This run uses the IHP SG13G2 PDK with a modified .lib file. The gates' delay, capacitance and power values were changed, so the results differ from those of the original IHP SG13G2. The other PDK files (.lef, .gds, wire RC) are unchanged.

**config.mk**
```make
export PLATFORM = ihp-sg13g2
export DESIGN_NAME = alu_nibble_seq_flat
export DESIGN_NICKNAME = d
export VERILOG_FILES = /design/src/rtl/alu_nibble_seq_if.sv /design/src/rtl/alu_nibble_seq.sv /design/src/flat_wrapper.sv
export SDC_FILE = /design/constraint.sdc
export NUM_CORES = 1
export LEC_CHECK = 0
export BUFFER_PORTS_ARGS = -buffer_cell sg13g2_buf_2
export CAP_MARGIN = 20
export CORE_MARGIN = 20
export CORE_UTILIZATION = 50
export DETAILED_ROUTE_END_ITERATION = 12
export LIB_FILES = /design/modified/sg13g2_stdcell_typ_1p20V_25C.lib
export PLACE_DENSITY = 0.85
export SETUP_SLACK_MARGIN = 0.4
export SYNTH_ARGS = -nofsm -noshare
export SYNTH_HDL_FRONTEND = slang
export SYNTH_SLANG_ARGS = --single-unit
```
**constraint.sdc**
```tcl
create_clock -name clock -period 1.9 [get_ports clock]
set_clock_uncertainty 0.05 [all_clocks]
set_input_delay 0.38 -clock clock [delete_from_list [all_inputs] [get_ports clock]]
set_output_delay 0.38 -clock clock [all_outputs]
set_load 0.02 [all_outputs]
```
**src/rtl/alu_nibble_seq_if.sv**
```systemverilog
// rtl/alu_nibble_seq_if.sv - control and nibble-slice bus for alu_nibble_seq
// Optional zero flag is present when ALU_NIBBLE_SEQ_ZERO_FLAG_EN is defined.
interface alu_nibble_seq_if #(parameter int WORDS = 2);
  localparam int W = 8 * WORDS;

  logic         start;
  logic [3:0]   op;
  logic         invert;
  logic         carry_in;
  logic         shift_in;
  logic         msb_first;
  logic [W-1:0] a_in;
  logic [W-1:0] b_in;
  logic         busy;
  logic         done;
  logic [W-1:0] result;
  logic         carry_out;
  logic [3:0]   slice_a;
  logic [3:0]   slice_b;
  logic [3:0]   slice_op;
  logic         slice_invert;
  logic         slice_carry_in;
  logic         slice_from_hi;
  logic [3:0]   slice_result;
  logic         slice_carry_out;
  logic         slice_to_hi;
`ifdef ALU_NIBBLE_SEQ_ZERO_FLAG_EN
  logic         zero;
`endif

  modport slave (
`ifdef ALU_NIBBLE_SEQ_ZERO_FLAG_EN
    output zero,
`endif
    input  start, op, invert, carry_in, shift_in, msb_first, a_in, b_in,
    input  slice_result, slice_carry_out, slice_to_hi,
    output busy, done, result, carry_out,
    output slice_a, slice_b, slice_op, slice_invert, slice_carry_in, slice_from_hi
  );

  modport master (
`ifdef ALU_NIBBLE_SEQ_ZERO_FLAG_EN
    input  zero,
`endif
    output start, op, invert, carry_in, shift_in, msb_first, a_in, b_in,
    output slice_result, slice_carry_out, slice_to_hi,
    input  busy, done, result, carry_out,
    input  slice_a, slice_b, slice_op, slice_invert, slice_carry_in, slice_from_hi
  );
endinterface

```
**src/rtl/alu_nibble_seq.sv**
```systemverilog
// rtl/alu_nibble_seq.sv - sequences a WORDS-byte ALU op through one 4-bit slice, one nibble per clock
// Optional zero flag: define ALU_NIBBLE_SEQ_ZERO_FLAG_EN.
module alu_nibble_seq #(
  parameter int WORDS = 2
) (
  input logic             clock,
  input logic             reset,
  alu_nibble_seq_if.slave bus
);
  localparam int W   = 8 * WORDS;
  localparam int NIB = 2 * WORDS;
  localparam int IW  = (NIB > 1) ? $clog2(NIB) : 1;
  localparam logic [IW-1:0] LAST = IW'(NIB - 1);

  typedef enum logic [1:0] {IDLE, RUN, DONE} state_t;

  state_t        r_state;
  logic [IW-1:0] r_index;
  logic          r_link;
  logic [W-1:0]  r_a;
  logic [W-1:0]  r_b;
  logic [W-1:0]  r_shadow;
  logic [W-1:0]  r_result;
  logic [3:0]    r_op;
  logic          r_inv;
  logic          r_msb;
  logic          r_cin;
  logic          r_busy;
  logic          r_done;
  logic          r_carry_out;
  logic [3:0]    r_slice_a;
  logic [3:0]    r_slice_b;
`ifdef ALU_NIBBLE_SEQ_ZERO_FLAG_EN
  logic          r_zero;
`endif

  logic [IW-1:0] w_cur_n;
  logic [IW-1:0] w_next_n;
  logic [IW-1:0] w_first_n;
  logic [W-1:0]  w_shadow_upd;
  logic          w_link_next;

  function automatic logic [3:0] nib_of(input logic [W-1:0] v, input logic [IW-1:0] n);
    return v[{n, 2'b00} +: 4];
  endfunction

  always_comb begin
    w_cur_n      = r_msb ? (LAST - r_index) : r_index;
    w_next_n     = r_msb ? (w_cur_n - IW'(1)) : (w_cur_n + IW'(1));
    w_first_n    = bus.msb_first ? LAST : '0;
    w_link_next  = r_msb ? bus.slice_to_hi : bus.slice_carry_out;
    w_shadow_upd = r_shadow;
    w_shadow_upd[{w_cur_n, 2'b00} +: 4] = bus.slice_result;
  end

  always_ff @(posedge clock) begin
    if (reset) begin
      r_state     <= IDLE;
      r_index     <= '0;
      r_link      <= 1'b0;
      r_a         <= '0;
      r_b         <= '0;
      r_shadow    <= '0;
      r_result    <= '0;
      r_op        <= '0;
      r_inv       <= 1'b0;
      r_msb       <= 1'b0;
      r_cin       <= 1'b0;
      r_busy      <= 1'b0;
      r_done      <= 1'b0;
      r_carry_out <= 1'b0;
      r_slice_a   <= '0;
      r_slice_b   <= '0;
`ifdef ALU_NIBBLE_SEQ_ZERO_FLAG_EN
      r_zero      <= 1'b0;
`endif
    end else begin
      case (r_state)
        RUN: begin
          r_shadow <= w_shadow_upd;
          r_link   <= w_link_next;
          if (r_index == LAST) begin
            r_state     <= DONE;
            r_busy      <= 1'b0;
            r_done      <= 1'b1;
            r_index     <= '0;
            r_result    <= w_shadow_upd;
            r_carry_out <= w_link_next;
            r_slice_a   <= '0;
            r_slice_b   <= '0;
`ifdef ALU_NIBBLE_SEQ_ZERO_FLAG_EN
            r_zero      <= (w_shadow_upd == '0);
`endif
          end else begin
            r_index   <= r_index + IW'(1);
            r_slice_a <= nib_of(r_a, w_next_n);
            r_slice_b <= nib_of(r_b, w_next_n);
          end
        end
        default: begin
          // IDLE and DONE both accept a new start; DONE never lingers.
          r_done <= 1'b0;
          if (bus.start) begin
            r_state   <= RUN;
            r_busy    <= 1'b1;
            r_a       <= bus.a_in;
            r_b       <= bus.b_in;
            r_op      <= bus.op;
            r_inv     <= bus.invert;
            r_msb     <= bus.msb_first;
            r_cin     <= bus.carry_in;
            r_index   <= '0;
            r_link    <= bus.msb_first ? bus.shift_in : bus.carry_in;
            r_slice_a <= nib_of(bus.a_in, w_first_n);
            r_slice_b <= nib_of(bus.b_in, w_first_n);
          end else begin
            r_state <= IDLE;
          end
        end
      endcase
    end
  end

  // The link rides on carry for LSB-first and on from_hi for MSB-first.
  assign bus.slice_carry_in = r_busy & (r_msb ? r_cin : r_link);
  assign bus.slice_from_hi  = r_busy & r_msb & r_link;
  assign bus.slice_a        = r_slice_a;
  assign bus.slice_b        = r_slice_b;
  assign bus.slice_op       = r_op;
  assign bus.slice_invert   = r_inv;
  assign bus.busy           = r_busy;
  assign bus.done           = r_done;
  assign bus.result         = r_result;
  assign bus.carry_out      = r_carry_out;
`ifdef ALU_NIBBLE_SEQ_ZERO_FLAG_EN
  assign bus.zero           = r_zero;
`endif
endmodule
```
**src/flat_wrapper.sv**
```systemverilog
// flat-port wrapper written by rule: the top's interface ports become plain ports
module alu_nibble_seq_flat 
#(
  parameter int WORDS = 2
)
  (clock, reset, bus_start, bus_op, bus_invert, bus_carry_in, bus_shift_in, bus_msb_first, bus_a_in, bus_b_in, bus_slice_result, bus_slice_carry_out, bus_slice_to_hi, bus_busy, bus_done, bus_result, bus_carry_out, bus_slice_a, bus_slice_b, bus_slice_op, bus_slice_invert, bus_slice_carry_in, bus_slice_from_hi);
  alu_nibble_seq_if #(.WORDS(WORDS)) bus_i ();
  input logic clock;
  input logic reset;
  input wire logic [$bits(bus_i.start)-1:0] bus_start;
  input wire logic [$bits(bus_i.op)-1:0] bus_op;
  input wire logic [$bits(bus_i.invert)-1:0] bus_invert;
  input wire logic [$bits(bus_i.carry_in)-1:0] bus_carry_in;
  input wire logic [$bits(bus_i.shift_in)-1:0] bus_shift_in;
  input wire logic [$bits(bus_i.msb_first)-1:0] bus_msb_first;
  input wire logic [$bits(bus_i.a_in)-1:0] bus_a_in;
  input wire logic [$bits(bus_i.b_in)-1:0] bus_b_in;
  input wire logic [$bits(bus_i.slice_result)-1:0] bus_slice_result;
  input wire logic [$bits(bus_i.slice_carry_out)-1:0] bus_slice_carry_out;
  input wire logic [$bits(bus_i.slice_to_hi)-1:0] bus_slice_to_hi;
  output wire logic [$bits(bus_i.busy)-1:0] bus_busy;
  output wire logic [$bits(bus_i.done)-1:0] bus_done;
  output wire logic [$bits(bus_i.result)-1:0] bus_result;
  output wire logic [$bits(bus_i.carry_out)-1:0] bus_carry_out;
  output wire logic [$bits(bus_i.slice_a)-1:0] bus_slice_a;
  output wire logic [$bits(bus_i.slice_b)-1:0] bus_slice_b;
  output wire logic [$bits(bus_i.slice_op)-1:0] bus_slice_op;
  output wire logic [$bits(bus_i.slice_invert)-1:0] bus_slice_invert;
  output wire logic [$bits(bus_i.slice_carry_in)-1:0] bus_slice_carry_in;
  output wire logic [$bits(bus_i.slice_from_hi)-1:0] bus_slice_from_hi;
  assign bus_i.start = bus_start;
  assign bus_i.op = bus_op;
  assign bus_i.invert = bus_invert;
  assign bus_i.carry_in = bus_carry_in;
  assign bus_i.shift_in = bus_shift_in;
  assign bus_i.msb_first = bus_msb_first;
  assign bus_i.a_in = bus_a_in;
  assign bus_i.b_in = bus_b_in;
  assign bus_i.slice_result = bus_slice_result;
  assign bus_i.slice_carry_out = bus_slice_carry_out;
  assign bus_i.slice_to_hi = bus_slice_to_hi;
  assign bus_busy = bus_i.busy;
  assign bus_done = bus_i.done;
  assign bus_result = bus_i.result;
  assign bus_carry_out = bus_i.carry_out;
  assign bus_slice_a = bus_i.slice_a;
  assign bus_slice_b = bus_i.slice_b;
  assign bus_slice_op = bus_i.slice_op;
  assign bus_slice_invert = bus_i.slice_invert;
  assign bus_slice_carry_in = bus_i.slice_carry_in;
  assign bus_slice_from_hi = bus_i.slice_from_hi;
  alu_nibble_seq #(.WORDS(WORDS)) u_core (.clock(clock), .reset(reset), .bus(bus_i));
endmodule
```
**ihp-sg13g2_excerpts/config.mk**
```make
# Excerpt of ihp-sg13g2/config.mk
# A value set with ?= is a default, which the design's own settings replace.
export DONT_USE_CELLS += \
sg13g2_lgcp_1 \
sg13g2_sighold \
sg13g2_slgcp_1 \
sg13g2_dfrbp_2
export CORE_MARGIN ?= 17.5
export PLACE_DENSITY ?= 0.65
export MIN_ROUTING_LAYER    ?= Metal2
export MAX_ROUTING_LAYER    ?= Metal5
```
**ihp-sg13g2_excerpts/tech.lef**
```lef
# Excerpt of ihp-sg13g2/lef/sg13g2_tech.lef
LAYER Metal2
  TYPE ROUTING ;
  DIRECTION VERTICAL ;
  PITCH 0.48 ;
  WIDTH 0.20 ;
END Metal2
LAYER Metal3
  TYPE ROUTING ;
  DIRECTION HORIZONTAL ;
  PITCH 0.42 ;
  WIDTH 0.20 ;
END Metal3
LAYER Metal4
  TYPE ROUTING ;
  DIRECTION VERTICAL ;
  PITCH 0.48 ;
  WIDTH 0.20 ;
END Metal4
LAYER Metal5
  TYPE ROUTING ;
  DIRECTION HORIZONTAL ;
  PITCH 0.42 ;
  WIDTH 0.20 ;
END Metal5
# Excerpt of ihp-sg13g2/lef/sg13g2_stdcell.lef
SITE CoreSite
  CLASS CORE ;
  SIZE 0.48 BY 3.78 ;
END CoreSite
```
**ihp-sg13g2_excerpts/setRC.tcl**
```tcl
# Excerpt of ihp-sg13g2/setRC.tcl
# kohm/um and pF/um, for estimates until the routed wires are extracted.
set_layer_rc -layer Metal2 -resistance 2.53519E-03 -capacitance 1.69121E-04
set_layer_rc -layer Metal3 -resistance 1.54329E-03 -capacitance 1.82832E-04
set_layer_rc -layer Metal4 -resistance 6.31424E-04 -capacitance 1.66454E-04
set_layer_rc -layer Metal5 -resistance 6.84051E-04 -capacitance 8.57431E-05
set_wire_rc -signal -resistance 2.07259E-03 -capacitance 1.73072E-04
set_wire_rc -clock -resistance 2.48603E-03 -capacitance 1.44812E-04
```
**ihp-sg13g2_excerpts/modified/cells.lib**
```liberty
/* Modified .lib (not the original IHP SG13G2 values) */
/* An excerpt, not the whole library; the values are the modified ones that the flow read. It holds,
   for a selection of cell families, the type with the most total area after synthesis of the first
   run. It also covers part of the worst setup path after layout of the first run. Some of that
   path's arcs have their delay table, with only the index points near the path's slews and loads.
   Where several tables fit an arc's edges, the slowest sets its delay; tables that set no delay on
   this path are left out. Further tables are examples, with their first few index points only.
   Everything else is left out. */
/* /design/modified/sg13g2_stdcell_typ_1p20V_25C.lib (modified) */
library (sg13g2_stdcell_typ_1p20V_25C) {
  delay_model : table_lookup;
  capacitive_load_unit (1,pf);
  leakage_power_unit : "1pW";
  time_unit : "1ns";
  voltage_unit : "1V";
  input_threshold_pct_fall : 50;
  input_threshold_pct_rise : 50;
  nom_voltage : 1.2;
  output_threshold_pct_fall : 50;
  output_threshold_pct_rise : 50;
  slew_lower_threshold_pct_fall : 20;
  slew_lower_threshold_pct_rise : 20;
  slew_upper_threshold_pct_fall : 80;
  slew_upper_threshold_pct_rise : 80;
  power_lut_template (POWER_7x7ds1) {
    variable_1 : input_transition_time;
    variable_2 : total_output_net_capacitance;
  }
  lu_table_template (TIMING_DELAY_7x7ds1) {
    variable_1 : input_net_transition;
    variable_2 : total_output_net_capacitance;
  }
  power_lut_template (passive_POWER_7x1ds1) {
    variable_1 : input_transition_time;
  }
  cell (sg13g2_a21oi_1) {
    area : 9.072;
    cell_leakage_power : 141.951;
    pin (Y) {
      direction : "output";
      function : "!((A1*A2)+B1)";
      timing () {
        related_pin : "A1";
        timing_sense : negative_unate;
        timing_type : combinational;
        cell_rise (TIMING_DELAY_7x7ds1) {
          index_1 ("0.0186, 0.0966");
          index_2 ("0.001, 0.0234");
          values ( \
            "0.0342444, 0.130453", \
            "0.0530329, 0.154148" \
          );
        }
      }
    }
    pin (A1) {
      direction : "input";
      capacitance : 0.00247141;
    }
    pin (A2) {
      direction : "input";
      capacitance : 0.00250058;
    }
    pin (B1) {
      direction : "input";
      capacitance : 0.0023602;
    }
  }
  cell (sg13g2_and2_1) {
    area : 9.072;
    cell_leakage_power : 262.835;
    pin (X) {
      direction : "output";
      function : "(A*B)";
      timing () {
        related_pin : "B";
        timing_sense : positive_unate;
        timing_type : combinational;
        cell_fall (TIMING_DELAY_7x7ds1) {
          index_1 ("0.0186, 0.0966");
          index_2 ("0.001, 0.0234");
          values ( \
            "0.0399391, 0.0766773", \
            "0.0632878, 0.100761" \
          );
        }
      }
    }
    pin (A) {
      direction : "input";
      capacitance : 0.00193235;
    }
    pin (B) {
      direction : "input";
      capacitance : 0.00192745;
    }
  }
  cell (sg13g2_buf_1) {
    area : 7.2576;
    cell_leakage_power : 198.571;
    pin (X) {
      direction : "output";
      function : "A";
    }
    pin (A) {
      direction : "input";
      capacitance : 0.00239919;
    }
  }
  cell (sg13g2_buf_2) {
    area : 9.072;
    pin (X) {
      direction : "output";
      function : "A";
      timing () {
        related_pin : "A";
        timing_sense : positive_unate;
        timing_type : combinational;
        cell_fall (TIMING_DELAY_7x7ds1) {
          index_1 ("0.0186, 0.0966");
          index_2 ("0.001, 0.0468");
          values ( \
            "0.0354077, 0.0710894", \
            "0.0564506, 0.0928864" \
          );
        }
      }
    }
    pin (A) {
      direction : "input";
      capacitance : 0.00277642;
    }
  }
  cell (sg13g2_dfrbpq_1) {
    area : 48.9888;
    cell_leakage_power : 980.191;
    pin (Q) {
      direction : "output";
      function : "IQ";
      timing () {
        related_pin : "CLK";
        timing_sense : non_unate;
        timing_type : rising_edge;
        cell_rise (TIMING_DELAY_7x7ds1) {
          index_1 ("0.0186, 0.0966");
          index_2 ("0.001, 0.0234, 0.039");
          values ( \
            "0.104729, 0.148443, 0.177464", \
            "0.129902, 0.174, 0.2031" \
          );
        }
      }
    }
    pin (CLK) {
      direction : "input";
      capacitance : 0.0026312;
      internal_power () {
        rise_power (passive_POWER_7x1ds1) {
          index_1 ("0.0186, 0.0966");
          values ( \
            "0.00938978, 0.00906142" \
          );
        }
      }
    }
    pin (D) {
      direction : "input";
      capacitance : 0.00134864;
    }
    pin (RESET_B) {
      direction : "input";
      capacitance : 0.00483233;
    }
    ff (IQ,IQN) {
      clear : "RESET_B'";
      clocked_on : "CLK";
      next_state : "D";
    }
  }
  cell (sg13g2_inv_1) {
    area : 5.4432;
    cell_leakage_power : 78.124;
    pin (Y) {
      direction : "output";
      function : "!(A)";
      timing () {
        related_pin : "A";
        timing_sense : negative_unate;
        timing_type : combinational;
        cell_rise (TIMING_DELAY_7x7ds1) {
          index_1 ("0.0186, 0.0966, 0.174");
          index_2 ("0.001, 0.0234, 0.039");
          values ( \
            "0.0191252, 0.0789541, 0.119167", \
            "0.0370451, 0.118462, 0.160278", \
            "0.0459971, 0.149758, 0.19645" \
          );
        }
      }
    }
    pin (A) {
      direction : "input";
      capacitance : 0.00252336;
    }
  }
  cell (sg13g2_mux2_1) {
    area : 18.144;
    cell_leakage_power : 448.337;
    pin (X) {
      direction : "output";
      function : "(!S*A0)+(S*A1)";
      timing () {
        related_pin : "S";
        timing_sense : negative_unate;
        timing_type : combinational;
        when : "(A0 * !A1)";
        cell_fall (TIMING_DELAY_7x7ds1) {
          index_1 ("0.0186, 0.0966");
          index_2 ("0.001, 0.0234");
          values ( \
            "0.130291, 0.192403", \
            "0.161672, 0.223717" \
          );
        }
      }
      internal_power () {
        related_pin : "S";
        rise_power (POWER_7x7ds1) {
          index_1 ("0.0186, 0.0966, 0.174");
          index_2 ("0.001, 0.0234");
          values ( \
            "0.00825986, 0.00860621", \
            "0.00817674, 0.00850552", \
            "0.00814835, 0.0084127" \
          );
        }
      }
    }
    pin (A0) {
      direction : "input";
      capacitance : 0.00264152;
    }
    pin (A1) {
      direction : "input";
      capacitance : 0.00274038;
    }
    pin (S) {
      direction : "input";
      capacitance : 0.00479779;
    }
  }
  cell (sg13g2_nand2_1) {
    area : 7.2576;
    cell_leakage_power : 84.4954;
    pin (Y) {
      direction : "output";
      function : "!(A*B)";
      timing () {
        related_pin : "A";
        timing_sense : negative_unate;
        timing_type : combinational;
        cell_rise (TIMING_DELAY_7x7ds1) {
          index_1 ("0.0186, 0.0966");
          index_2 ("0.001, 0.0234, 0.039");
          values ( \
            "0.0168113, 0.0642766, 0.096271", \
            "0.0323421, 0.0958396, 0.128975" \
          );
        }
      }
      internal_power () {
        related_pin : "B";
        rise_power (POWER_7x7ds1) {
          index_1 ("0.0186, 0.0966, 0.174");
          index_2 ("0.001, 0.0234, 0.039");
          values ( \
            "0.00149616, 0.00160932, 0.00159039", \
            "0.00137915, 0.00150491, 0.00150889", \
            "0.00146838, 0.00145761, 0.00148607" \
          );
        }
      }
    }
    pin (A) {
      direction : "input";
      capacitance : 0.00268391;
    }
    pin (B) {
      direction : "input";
      capacitance : 0.00276965;
    }
  }
  cell (sg13g2_nor2b_1) {
    area : 9.072;
    cell_leakage_power : 168.033;
    pin (Y) {
      direction : "output";
      function : "!(A+!B_N)";
      timing () {
        related_pin : "A";
        timing_sense : negative_unate;
        timing_type : combinational;
        cell_rise (TIMING_DELAY_7x7ds1) {
          index_1 ("0.0186, 0.0966");
          index_2 ("0.001, 0.0234");
          values ( \
            "0.0271979, 0.129428", \
            "0.0448557, 0.156587" \
          );
        }
      }
    }
    pin (A) {
      direction : "input";
      capacitance : 0.00204644;
    }
    pin (B_N) {
      direction : "input";
      capacitance : 0.00158615;
    }
  }
  cell (sg13g2_o21ai_1) {
    area : 9.072;
    cell_leakage_power : 203.89;
    pin (Y) {
      direction : "output";
      function : "!((A1+A2)*B1)";
      timing () {
        related_pin : "A1";
        timing_sense : negative_unate;
        timing_type : combinational;
        cell_rise (TIMING_DELAY_7x7ds1) {
          index_1 ("0.0186, 0.0966");
          index_2 ("0.001, 0.0234, 0.039");
          values ( \
            "0.0407733, 0.136412, 0.2019", \
            "0.0581625, 0.15618, 0.22184" \
          );
        }
      }
    }
    pin (A1) {
      direction : "input";
      capacitance : 0.00232637;
    }
    pin (A2) {
      direction : "input";
      capacitance : 0.00230501;
    }
    pin (B1) {
      direction : "input";
      capacitance : 0.00221464;
    }
  }
  cell (sg13g2_tiehi) {
    area : 7.2576;
    cell_leakage_power : 85.3572;
    pin (L_HI) {
      direction : "output";
      function : "1";
    }
  }
  cell (sg13g2_xnor2_1) {
    area : 14.5152;
    cell_leakage_power : 186.976;
    pin (Y) {
      direction : "output";
      function : "!(A^B)";
      timing () {
        related_pin : "A";
        timing_sense : non_unate;
        timing_type : combinational;
        cell_rise (TIMING_DELAY_7x7ds1) {
          index_1 ("0.0186, 0.0966");
          index_2 ("0.001, 0.0234");
          values ( \
            "0.0320937, 0.109985", \
            "0.0483433, 0.128964" \
          );
        }
      }
    }
    pin (A) {
      direction : "input";
      capacitance : 0.00432878;
    }
    pin (B) {
      direction : "input";
      capacitance : 0.003918;
    }
  }
}
```
(results with the modified .lib)
---- Word level (Yosys, flattened, before mapping) ----
Cells that the tools add are included.
word-level totals
  register bits ........................... 87
  bits in latches ......................... 0
  memory bits (writable) .................. 0
  ROM bits ................................ 0
  input bits .............................. 49
  output and inout port bits .............. 34
  logic and storage cells ................. 63
  memories kept ........................... 0
operators by class
  add/subtract/negate cells ............... 5
  multipliers ............................. 0
  divide/modulo/power cells ............... 0
  $lt $le $gt $ge ......................... 0
  equal/unequal tests ..................... 3
  shifts and indexed selects .............. 6
  muxes and demuxes ....................... 24
  bitwise operators ....................... 4
  reductions and logical operators ........ 5
operators by type and width
  operator                                                                  count
  16-bit by 5-bit indexed part select with 4-bit output                     4
  4-bit two-way mux                                                         6
  16-bit bitwise mux                                                        1
  2-bit two-way mux                                                         8
  4-bit by 6-bit variable shift with 16-bit output (first input constant)   1
  4-bit by 6-bit indexed part select with 16-bit output                     1
  1-bit two-way mux                                                         9
  4-bit negator with 6-bit output                                           1
  2-bit AND reduction                                                       3
  2-bit by 1-bit adder with 2-bit output (second input constant)            2
  1-bit AND                                                                 3
  2-bit by 1-bit equality test with 1-bit output (second input constant)    1
  2-bit equality test (second input constant)                               1
  2-bit by 1-bit inequality test with 1-bit output (second input constant)  1
  2-bit nonzero test                                                        1
  2-bit OR reduction                                                        1
  2-bit by 1-bit subtractor with 2-bit output (second input constant)       1
  2-bit subtractor (first input constant)                                   1
  1-bit NOT                                                                 1

---- Longest topological paths before layout ----
Gate-level depths: netlist of the first run.
  word-level depth ........................ 7
  gate-level depth with buffers ........... 8
  depth with buffers taken out ............ 4

---- Worst setup path after synthesis of the first run ----
OpenSTA, ideal clock, no wires.
  path type ............................... input to register
  start point ............................. in bus_msb_first
  end point ............................... reg u_core.r_link
  arrival ................................. 0.733 ns
  data required time ...................... 1.771 ns
  slack ................................... 1.037 ns
  cell stages on the path ................. 5
  path buffers ............................ 1
  path through ............................ buf_2 mux2_1 mux2_1 nor2_1 nor3_1
between the ends
  longest elaborated chain between the ends .. 3
RTL lines
  element               line                   RTL
  from (decl)           flat_wrapper.sv:15     input wire logic [$bits(bus_i.msb_first)-1:0] bus_msb_first;
  1-bit two-way mux     alu_nibble_seq.sv:113  r_link <= bus.msb_first ? bus.shift_in : bus.carry_in;
  1-bit two-way mux     alu_nibble_seq.sv:103  if (bus.start) begin
  1-bit two-way mux     alu_nibble_seq.sv:78   case (r_state)
  to (signal assigned)  alu_nibble_seq.sv:81   r_link <= w_link_next;
  to (signal assigned)  alu_nibble_seq.sv:113
  to (decl)             alu_nibble_seq.sv:19   logic r_link;
No other way between the ends. The select of a mux whose other input is x is not followed.
A chain may end at the register's enable or synchronous reset.

---- Worst setup path in the final report of the first run ----
  start point ............................. reg u_core.r_msb
  end point ............................... out bus_slice_carry_in
between the ends
  longest elaborated chain between the ends .. 2
RTL lines
  element                 line                   RTL
  from (decl)             alu_nibble_seq.sv:26   logic r_msb;
  from (signal assigned)  alu_nibble_seq.sv:110  r_msb <= bus.msb_first;
  1-bit two-way mux       alu_nibble_seq.sv:125  assign bus.slice_carry_in = r_busy & (r_msb ? r_cin : r_link);
  1-bit AND               alu_nibble_seq.sv:125
  to (decl)               flat_wrapper.sv:29     output wire logic [$bits(bus_i.slice_carry_in)-1:0] bus_slice_carry_in;
No other way between the ends.

---- Cells and area after synthesis of the first run, for the excerpt's cell types ----
instances and area
  cell type                      count  total area (um2)
  dfrbpq_1                       87     4262.0
  nand2_1                        106    769.3
  mux2_1                         28     508.0
  a21oi_1                        49     444.5
  nor2b_1                        21     190.5
  buf_1                          21     152.4
  buf_2                          16     145.2
  o21ai_1                        10     90.7
  inv_1                          8      43.5
  and2_1                         4      36.3
  xnor2_1                        1      14.5
  tiehi                          1      7.3
  types not in the excerpt (17)  96     1273.6
  all cells                      448    7937.9

---- Cell delays on the worst setup path of the routed design of the first run ----
Loads are pin plus wire capacitance. Wire resistance can move a delay away from a plain table lookup.
start of the path
  path type ............................... register to output
  launch clock arrival .................... 0.1837 ns
arc by arc
  cell type  pins      transitions   wire delay to the input (ns)  slew at the input (ns)  load (pF)  cell delay (ns)  arrival at the output (ns)
  dfrbpq_1   CLK -> Q  rise -> rise  0.0000                        0.0178                  0.0226     0.1465           0.3302
  mux2_1     S -> X    rise -> fall  0.0002                        0.0660                  0.0022     0.1527           0.4830
  and2_1     B -> X    fall -> fall  0.0000                        0.0308                  0.0045     0.0493           0.5324
  buf_2      A -> X    fall -> fall  0.0000                        0.0162                  0.0275     0.0550           0.5874
end of the path
  arrival ................................. 0.5881 ns
  data required time ...................... 1.4700 ns
  slack ................................... 0.8819 ns

(results with the modified .lib)
==> results of run 1 <==
-- synth_stat cells, drive strengths merged --
cell type and count:
nor3 25, xnor2 1, a21o 9, mux2 28, a221oi 8, nor2b 22
tiehi 1, buf 42, dfrbpq 87, and2 4, o21ai 10, nand3b 1
a22oi 2, nor2 24, mux4 8, nand2b 9, inv 9, and3 2
nand3 1, nand2 106, a21oi 49
-- per-layer routing --
| layer | share of wire | GRT usage |
|---|---|---|
| Metal5 | 0.0027 | 0 |
| Metal4 | 0.026 | 0.001299 |
| Metal2 | 0.57 | 0.2036 |
| Metal3 | 0.40 | 0.1111 |
-- flip-flops by register name, indices dropped and copies added (netlist names), 2 cells and up --
signal,cells
u_core.r_shadow,16
u_core.r_b,16
u_core.bus.slice_a,4
u_core.bus.result,16
u_core.r_index,2
u_core.r_state,2
u_core.bus.slice_op,4
u_core.r_a,16
u_core.bus.slice_b,4
-- report_power, final --
part	switching, W	internal, W	total, W
Clock	0.000462	0.000640	0.00110
Combinational	0.000165	0.000116	0.000280
Sequential	0.0000268	0.00219	0.00222
Total	0.000653	0.00295	0.00360
-- final timing paths --
check             slack (ns)  cells past startpoint                     to                from
hold reg to reg         0.13                      2   u_core.bus.result[8]  u_core.r_shadow[8]
hold / removal          0.13                      2   u_core.bus.result[8]  u_core.r_shadow[8]
setup / recovery        0.88                      3     bus_slice_carry_in        u_core.r_msb
setup reg to reg        0.92                      4  u_core.bus.slice_b[3]        u_core.r_msb
-- area by class of cell --
cell class | instances | area share
Clock buffer | 26 | 0.04912
Inverter | 9 | 0.005269
Multi-Input combinational cell | 309 | 0.3308
Sequential cell | 87 | 0.4420
Tie cell | 87 | 0.06549
Timing Repair Buffer | 122 | 0.1073
-- cell families (layout without fill, tap and decap cells) --
kind of cell              Yosys count  count (layout)  share of synthesized area
AOI/OAI and AO/OA                  78              78                    0.09919
xor gates and xnor gates            1               1                   0.001829
other                               1              87                  0.0009143
and+or+nand+nor                   194             194                     0.1984
buffers and inverters              51             157                    0.06034
DFF                                87              87                     0.5369
muxes                              36              36                     0.1024
-- tightest hold or removal path: cells and delay by family (launching register included) --
kind,cells,cell delay (ns)
and+or+nand+nor,1,0.02
AOI/OAI and AO/OA,1,0.03
DFF,1,0.11
-- per-stage QoR --
step | area, um^2 | util | worst slack [ns] | hold WS [ns] | std cells
CTS | 9642 | 0.6338 | 0.8719 | 0.1309 | 640
finish | 9642 | 0.6338 | 0.8819 | 0.1344 | 640
floorplan | 8562 | - | 1.037 | 0.1255 | 534
global route | 9642 | 0.6338 | 0.8413 | 0.1415 | 640
global placement | 9168 | 0.6027 | 0.9317 | 0.1294 | 614
detailed placement | 9168 | 0.6027 | 0.8989 | 0.1324 | 614
==> impl_metrics.yaml, run 1 <==
timing:
  timing.final.max_slew_violations: 0
  maxSlewHeadroom: 0.8536
  grt_setup_unrepaired: "no"
  totalNegativeSetupSlack_ns: 0
  final.min_clock_period_ns: 1.018
  fmax_ghz: 0.9822
  worst_slew_pin_slew_ns: 0.3671
  timing.final.crit_share: 0.5358
  fanout_violations: 1
  hold_viol_final: 0
  setup_viol: 0
clock_tree:
  htree_num_levels: 4
  clock-sinks: 87
  post-cts-setup-buffer-count: 0
  clk_path_buf_depth: 2
  cts.root.buffer_cell: "buf_4"
  postCtsHoldBufs: 0
  cts_made_buffers: 17
  cts_tree: "built"
  clock_latency_ns: 0.19
  cts_clk_pin_slew_worst_paths_ns: 0.02
  cts-resized-gates: 0
die:
  floorplan.initialDensity: 0.5218
  die-width_um: 166
  floorplan.die_area_um2: 27560
  chipHeight_um: 166
  core_area_um2: 15210
  pin_count: 83
  n_tap_cell: 0
  fp-row-count: 32
drt:
  wl_per_cell_um: 23.60
  wl_um: 15110
  metal3_wirelength_um: 6058
  metal4_wirelength_um: 392
  drt_drc_violations_left: 0
  dr.first_iter.drc_count: 180
  metal2_wire_length_um: 8615
  dr_total_vias: 3494
  postRouteAntennaNets: 0
  drt_pre_antenna_iters: 4
  via_per_inst: 5.459
worst_setup_path:
  worstSetupPathType: "flop to output pin"
  critPathRequiredTime_ns: 1.47
  cp_slowest_cell: "dfrbpq_1"
  worst_setup_path_end_kind: "output pin"
  maximum_cell_stage_delay_along_the_critical_path_ns: 0.15
  crit_chain: "mux2_1 -> and2_1 -> buf_2"
  path_delay_family: "flip-flops"
  critPathArrivalTime_ns: 0.59
  start_kind: "flop"
  worstPathBufferInverterCount: 1
  critical_path.max_fanout: 5
global_routing:
  global_route_wire_length_before_repair_um: 24040
  groute.usage.overall: 0.07617
  grt_antenna_before_repair: 0
  via_count_of_the_first_global_routing_pass: 3693
  grt_remaining_overflow: 0
  grt_max_degree: 17
yosys:
  netlist.area_leader.share: 0.5369
  yosys-top-cells-area: "dfrbpq_1, nand2_1, mux2_1"
  synth_sequential_area_ratio: 0.5369
  mappedNetlistArea_um2: 7938
  largest_area_contributor_in_the_netlist: "dfrbpq_1"
  total_of_flip_flops_plus_latches_after_synthesis: 87
  synthCells: 448
  number_of_warnings_reported_in_the_yosys_synthesis_log: 1
  synth.lib_cells_used.distinct: 29
  postSynthAreaPerCell_um2: 17.72
worst_hold_path:
  timing.hold.worst.class: "flop to flop"
layout:
  layout.cells.most_common_list: "nand2_1, buf_2, dfrbpq_1, tiehi, a21oi_1"
  layout.filler_cells: 767
  diodes: 0
  layout-drive-gt1-share: 0.1813
  final_net_count: 682
  layout.area.seq_um2: 4262
  post_synthesis_to_final_layout_area_growth_pct: 21.46
  final_common_cell: "nand2_1"
  multi_input_area_um2: 3190
power_and_ir_drop:
  static-leakage-power_nw: 613.5
  power.density_nw_per_um2: 373.6
  total_power_w: 0.003602
  peakVddDrop_uv: 6988
placed_design:
  place.port_buffers: 82
  replace_congestion: 0.5245
  estimated_wirelength_of_the_detail_placed_design_um: 12040
run:
  max_cap_viol_count: 0
status:
  status: "finished with violations"
  failed_checks: "fanout limit"
(Power assumes the default switching activity.)
==> run 2, diff against run 1 <==
Settings changed: PLACE_DENSITY 0.85 to 0.88.
Clock period 1.9 ns to 0.9 ns, I/O delays scaled along.
(results with the modified .lib)
==> impl_metrics.yaml, run 2 (synthesis gave the netlist of run 1 again) <==
status:
  status: "finished with violations"
  failed_checks: "fanout limit"
timing:
  hold_viol_final: 0
  timing.final.crit_share: 0.9426
  worst_slew_pin_slew_ns: 0.1820
  timing.final.max_slew_violations: 0
  totalNegativeSetupSlack_ns: 0
  maxSlewHeadroom: 0.9274
  fanout_violations: 1
  final.hold.worst_slack_ns: 0.05407
  grt_setup_unrepaired: "yes"
  fmax_ghz: 1.179
  setup_viol: 0
  final.setup.worst_slack_ns: 0.05168
  final.min_clock_period_ns: 0.8483
power_and_ir_drop:
  power.share.combinational: 0.131
  power.density_nw_per_um2: 688.2
  total_switching_power_w: 0.001742
  seqPwrFrac: 0.571
  internal_power_w: 0.006527
  peakVddDrop_uv: 13080
  power.clock.fraction: 0.297
  sw_share: 0.2106
  static-leakage-power_nw: 528.3
worst_setup_path:
  worst_path_most_repeated_cell: "buf_8"
  worstPathBufferInverterCount: 4
  critPathArrivalTime_ns: 0.88
  crit_chain: "buf_4 -> buf_8 -> xnor2_1 -> buf_2 -> buf_8 -> mux4_1 -> nand2_2 -> a221oi_1"
  critPathRequiredTime_ns: 0.93
  cp_slowest_cell: "a221oi_1"
  maximum_cell_stage_delay_along_the_critical_path_ns: 0.15
  worst_setup_path_end_kind: "flop"
  critical_path.max_fanout: 7
  worstSetupPathType: "flop to flop"
  start_kind: "flop"
  path_delay_family: "buffers and inverters"
drt:
  wl_per_cell_um: 32.74
  drt_drc_violations_left: 0
  dr_total_vias: 4595
  via_per_inst: 6.355
  wl_um: 23670
  postRouteAntennaNets: 0
  dr.first_iter.drc_count: 376
  drt_pre_antenna_iters: 5
placed_design:
  estimated_wirelength_of_the_detail_placed_design_um: 12350
  place.port_buffers: 82
  pre_cts_setup_slack_ns: 0.09937
  dp.cells: 622
  replace_congestion: 0.5316
clock_tree:
  clk_path_buf_depth: 2
  clock-sinks: 87
  cts_made_buffers: 17
  clock_latency_ns: 0.19
  cts.root.buffer_cell: "buf_4"
  cts_tree: "built"
  cts_clk_pin_slew_worst_paths_ns: 0.02
  htree_num_levels: 4
die:
  core_area_um2: 15210
  floorplan.initialDensity: 0.5218
  chipHeight_um: 166
  die-width_um: 166
  n_tap_cell: 0
  fp-row-count: 32
  pin_count: 83
  floorplan.die_area_um2: 27560
layout:
  layout.cells.most_common_list: "buf_2, tiehi, buf_1"
  final_net_count: 765
  layout-drive-gt1-share: 0.4647
  diodes: 0
  fin_cells: 723
  post_synthesis_to_final_layout_area_growth_pct: 51.38
  final_common_cell: "buf_2"
  utilization: 0.7900
  layout.filler_cells: 490
global_routing:
  grt_max_degree: 17
  groute.usage.overall: 0.09671
  via_count_of_the_first_global_routing_pass: 4204
  grt_remaining_overflow: 0
  grt_antenna_before_repair: 0
  global_route_wire_length_before_repair_um: 30430
worst_hold_path:
  timing.hold.worst.class: "input pin to flop"
run:
  max_cap_viol_count: 0
## run 2: cell types whose count changed in the layout (fill, tap and decap cells not counted), moves of 5 or more
cell	delta
nand2_1	-63
nand2_2	+63
a21oi_1	-48
a21oi_2	+48
buf_8	+47
buf_1	+27
dfrbpq_1	-21
dfrbpq_2	+21
nor3_1	-18
nor3_2	+18
nor2_1	-8
nor2_2	+8
buf_16	+7
buf_4	+5
## run 2: power by group through the flow
| stage | Combinational, W | Sequential [W] | Clock [W] |
|---|---|---|---|
| finish | 0.00109 | 0.00473 | 0.00246 |
| CTS | 0.000844 | 0.00470 | 0.00237 |
| global route | 0.00115 | 0.00473 | 0.00261 |
| global placement | 0.000588 | 0.00471 | 0 |
| detailed placement | 0.000610 | 0.00471 | 0 |
| floorplan | 0.000417 | 0.00471 | 0 |
## run 2: layout make-up
type / instances / area [um^2] / share of cell area
clock buffers: 26 / 473.6 / 0.03941
multi-input cells: 309 / 3856 / 0.3209
inverters: 9 / 54.43 / 0.004530
repair buffers: 205 / 2702 / 0.2248
tie cells: 87 / 631.4 / 0.05254
flip-flops and latches: 87 / 4300 / 0.3578
## run 2: worst register-to-register path: stages, from the launching register on
cell and delay, ns:
dfrbpq_2 0.13, buf_4 0.04, buf_8 0.04, xnor2_1 0.05, buf_2 0.06, buf_8 0.05
mux4_1 0.14, nand2_2 0.05, a221oi_1 0.15
## run 2: final timing paths
check,start,depth (start not counted),slack (ns),endpoint
setup / recovery,u_core.r_msb,8,0.05,u_core.bus.slice_b[0]
hold / removal,bus_a_in[7],3,0.05,u_core.r_a[7]
setup reg to reg,u_core.r_msb,8,0.05,u_core.bus.slice_b[0]
hold reg to reg,u_core.r_a[0],2,0.14,u_core.r_a[0]
## run 2: what timing repair did
action                     in CTS  in global routing
setup buffers                  47                 28
hold buffers                    0                  0
resized for setup             163                 98
setup endpoints to repair     121                121
pin swaps                      43                 40
## run 2: per-layer routing
| metal | share of wire | wire length (um) | global-route usage | vias to the layer above |
|---|---|---|---|---|
| Metal5 | 0.00072 | 17 | 0 | - |
| Metal1 | - | - | - | 2045 |
| Metal2 | 0.52 | 12420 | 0.2655 | 2202 |
| Metal4 | 0.097 | 2301 | 0.004060 | 2 |
| Metal3 | 0.38 | 8936 | 0.1339 | 346 |
## run 2: through the flow
stage          total power [W]  instance area, um^2
2_1_floorplan         0.005132                 8724
3_3_place_gp          0.005293                 9312
3_5_place_dp          0.005321                 9312
4_1_cts               0.007914                11160
5_1_grt               0.008487                12020
6_report              0.008270                12020
==> run 3, diff against run 2 <==
Settings changed: CAP_MARGIN 20 to not set, REMOVE_ABC_BUFFERS set to 1.
(results with the modified .lib)
==> impl_metrics.yaml, run 3 (synthesis gave the netlist of run 1 again) <==
drt:
  dr.first_iter.drc_count: 557
  via_per_inst: 6.739
  dr_total_vias: 5027
  postRouteAntennaNets: 0
  wl_um: 27920
  drt_pre_antenna_iters: 4
  metal3_wirelength_um: 10070
  metal4_wirelength_um: 4445
  drt_drc_violations_left: 0
  wl_per_cell_um: 37.43
  metal2_wire_length_um: 13380
worst_setup_path:
  worstSetupPathType: "flop to flop"
  reg2reg_depth: 5
  critPathArrivalTime_ns: 0.88
  reg2reg_setup_slack_ns: 0.05
  crit_start: "u_core.r_index[1]"
  worstPathBufferInverterCount: 2
  worst_setup_path_end_kind: "flop"
  critPathRequiredTime_ns: 0.93
  critical_path_depth: 5
  crit_chain: "inv_4 -> buf_8 -> mux4_1 -> nand2_1 -> a221oi_1"
  path_delay_family: "multiplexers"
  start_kind: "flop"
  worst_r2r_endpoint: "u_core.bus.slice_a[1]"
  reg2reg_from: "u_core.r_index[1]"
  critical_path.max_fanout: 5
  cp_slowest_cell: "mux4_1"
  crit_end: "u_core.bus.slice_a[1]"
  maximum_cell_stage_delay_along_the_critical_path_ns: 0.20
status:
  status: "finished with violations"
  failed_checks: "fanout limit"
timing:
  hold_viol_final: 0
  timing.final.max_slew_violations: 0
  final.min_clock_period_ns: 0.8471
  fmax_ghz: 1.181
  worst_slew_pin_slew_ns: 0.2063
  maxSlewHeadroom: 0.9177
  timing.final.crit_share: 0.9412
  setup_viol: 0
  totalNegativeSetupSlack_ns: 0
  grt_setup_unrepaired: "yes"
  fanout_violations: 1
global_routing:
  via_count_of_the_first_global_routing_pass: 4327
  metal3_usage: 0.1336
  grt_remaining_overflow: 0
  grt-busiest-layer: "Metal2"
  global_route_wire_length_before_repair_um: 32360
  groute.usage.overall: 0.1047
  grt_max_degree: 17
  grt_antenna_before_repair: 0
  gr-usage-metal4: 0.008769
  metal2_usage: 0.2980
placed_design:
  dp.cells: 625
  place.port_buffers: 82
  replace_congestion: 0.5314
  estimated_wirelength_of_the_detail_placed_design_um: 12050
clock_tree:
  cts_made_buffers: 17
  clk_path_buf_depth: 2
  clock-sinks: 87
  cts_clk_pin_slew_worst_paths_ns: 0.02
  cts_tree: "built"
  htree_num_levels: 4
  cts.root.buffer_cell: "buf_4"
  postCtsHoldBufs: 0
  clock_latency_ns: 0.19
die:
  pin_count: 83
  die-width_um: 166
  core_area_um2: 15210
  chipHeight_um: 166
  fp-row-count: 32
  floorplan.initialDensity: 0.5218
  floorplan.die_area_um2: 27560
  n_tap_cell: 0
layout:
  multi_input_area_um2: 3897
  layout-drive-gt1-share: 0.4745
  final_common_cell: "buf_2"
  final_net_count: 788
  post_synthesis_to_final_layout_area_growth_pct: 52.23
  layout.cells.most_common_list: "buf_2, tiehi, buf_1"
  fin_cells: 746
  diodes: 0
  layout.area.seq_um2: 4298
  layout.filler_cells: 492
power_and_ir_drop:
  peakVddDrop_uv: 11890
  static-leakage-power_nw: 513.3
  total_power_w: 0.008362
  power.density_nw_per_um2: 692.0
run:
  max_cap_viol_count: 0
worst_hold_path:
  timing.hold.worst.class: "input pin to flop"
[run 3: power breakdown]
| group | switching (W) | total [W] | internal [W] |
|---|---|---|---|
| Clock | 0.00116 | 0.00252 | 0.00136 |
| Sequential | 0.0000845 | 0.00472 | 0.00464 |
| Combinational | 0.000614 | 0.00112 | 0.000507 |
[run 3: worst min-delay path by stage]
| stage | cells after the start | from | to |
|---|---|---|---|
| 6_report | 3 | bus_a_in[11] | u_core.r_a[11] |
| 5_1_grt | 3 | bus_op[2] | u_core.bus.slice_op[2] |
| 4_1_cts | 3 | bus_a_in[6] | u_core.r_a[6] |
| 3_5_place_dp | 2 | u_core.r_shadow[4] | u_core.bus.result[4] |
| 3_3_place_gp | 2 | u_core.r_shadow[11] | u_core.bus.result[11] |
| 2_1_floorplan | 2 | u_core.r_shadow[10] | u_core.bus.result[10] |
[run 3: timing repair]
action / CTS / global route
gates resized for setup: 178 / 105
setup buffers: 53 / 42
setup endpoints to repair: 120 / 121
pin swaps: 61 / 72
[run 3: area by class of cell]
| cell class | count | share of cell area |
|---|---|---|
| Sequential cell | 87 | 0.3557 |
| Timing Repair Buffer | 228 | 0.2258 |
| Inverter | 9 | 0.004505 |
| Clock buffer | 26 | 0.03919 |
| Multi-Input combinational cell | 309 | 0.3225 |
| Tie cell | 87 | 0.05225 |
[run 3: routing by layer]
metal | part of all wire | vias to the layer above
Metal2 | 0.48 | 2413
Metal3 | 0.36 | 523
Metal1 | - | 2085
Metal4 | 0.16 | 6
Metal5 | 0.00093 | -
[run 3: worst register-to-register path, stage by stage (launching register included)]
cell	delay, ns
dfrbpq_2	0.15
inv_4	0.05
buf_8	0.05
mux4_1	0.20
nand2_1	0.06
a221oi_1	0.17
[run 3: metrics by stage]
step / cell area [um^2] / hold WS (ns) / util / setup slack [ns]
2_1_floorplan: 8134 / 0.1237 / - / 0.01002
3_3_place_gp: 9293 / 0.1308 / 0.6109 / 0.1162
3_5_place_dp: 9293 / 0.1343 / 0.6109 / 0.06405
4_1_cts: 11150 / 0.04168 / 0.7332 / 0.07524
5_1_grt: 12080 / 0.03666 / 0.7944 / -0.01564
6_report: 12080 / 0.05043 / 0.7944 / 0.05291
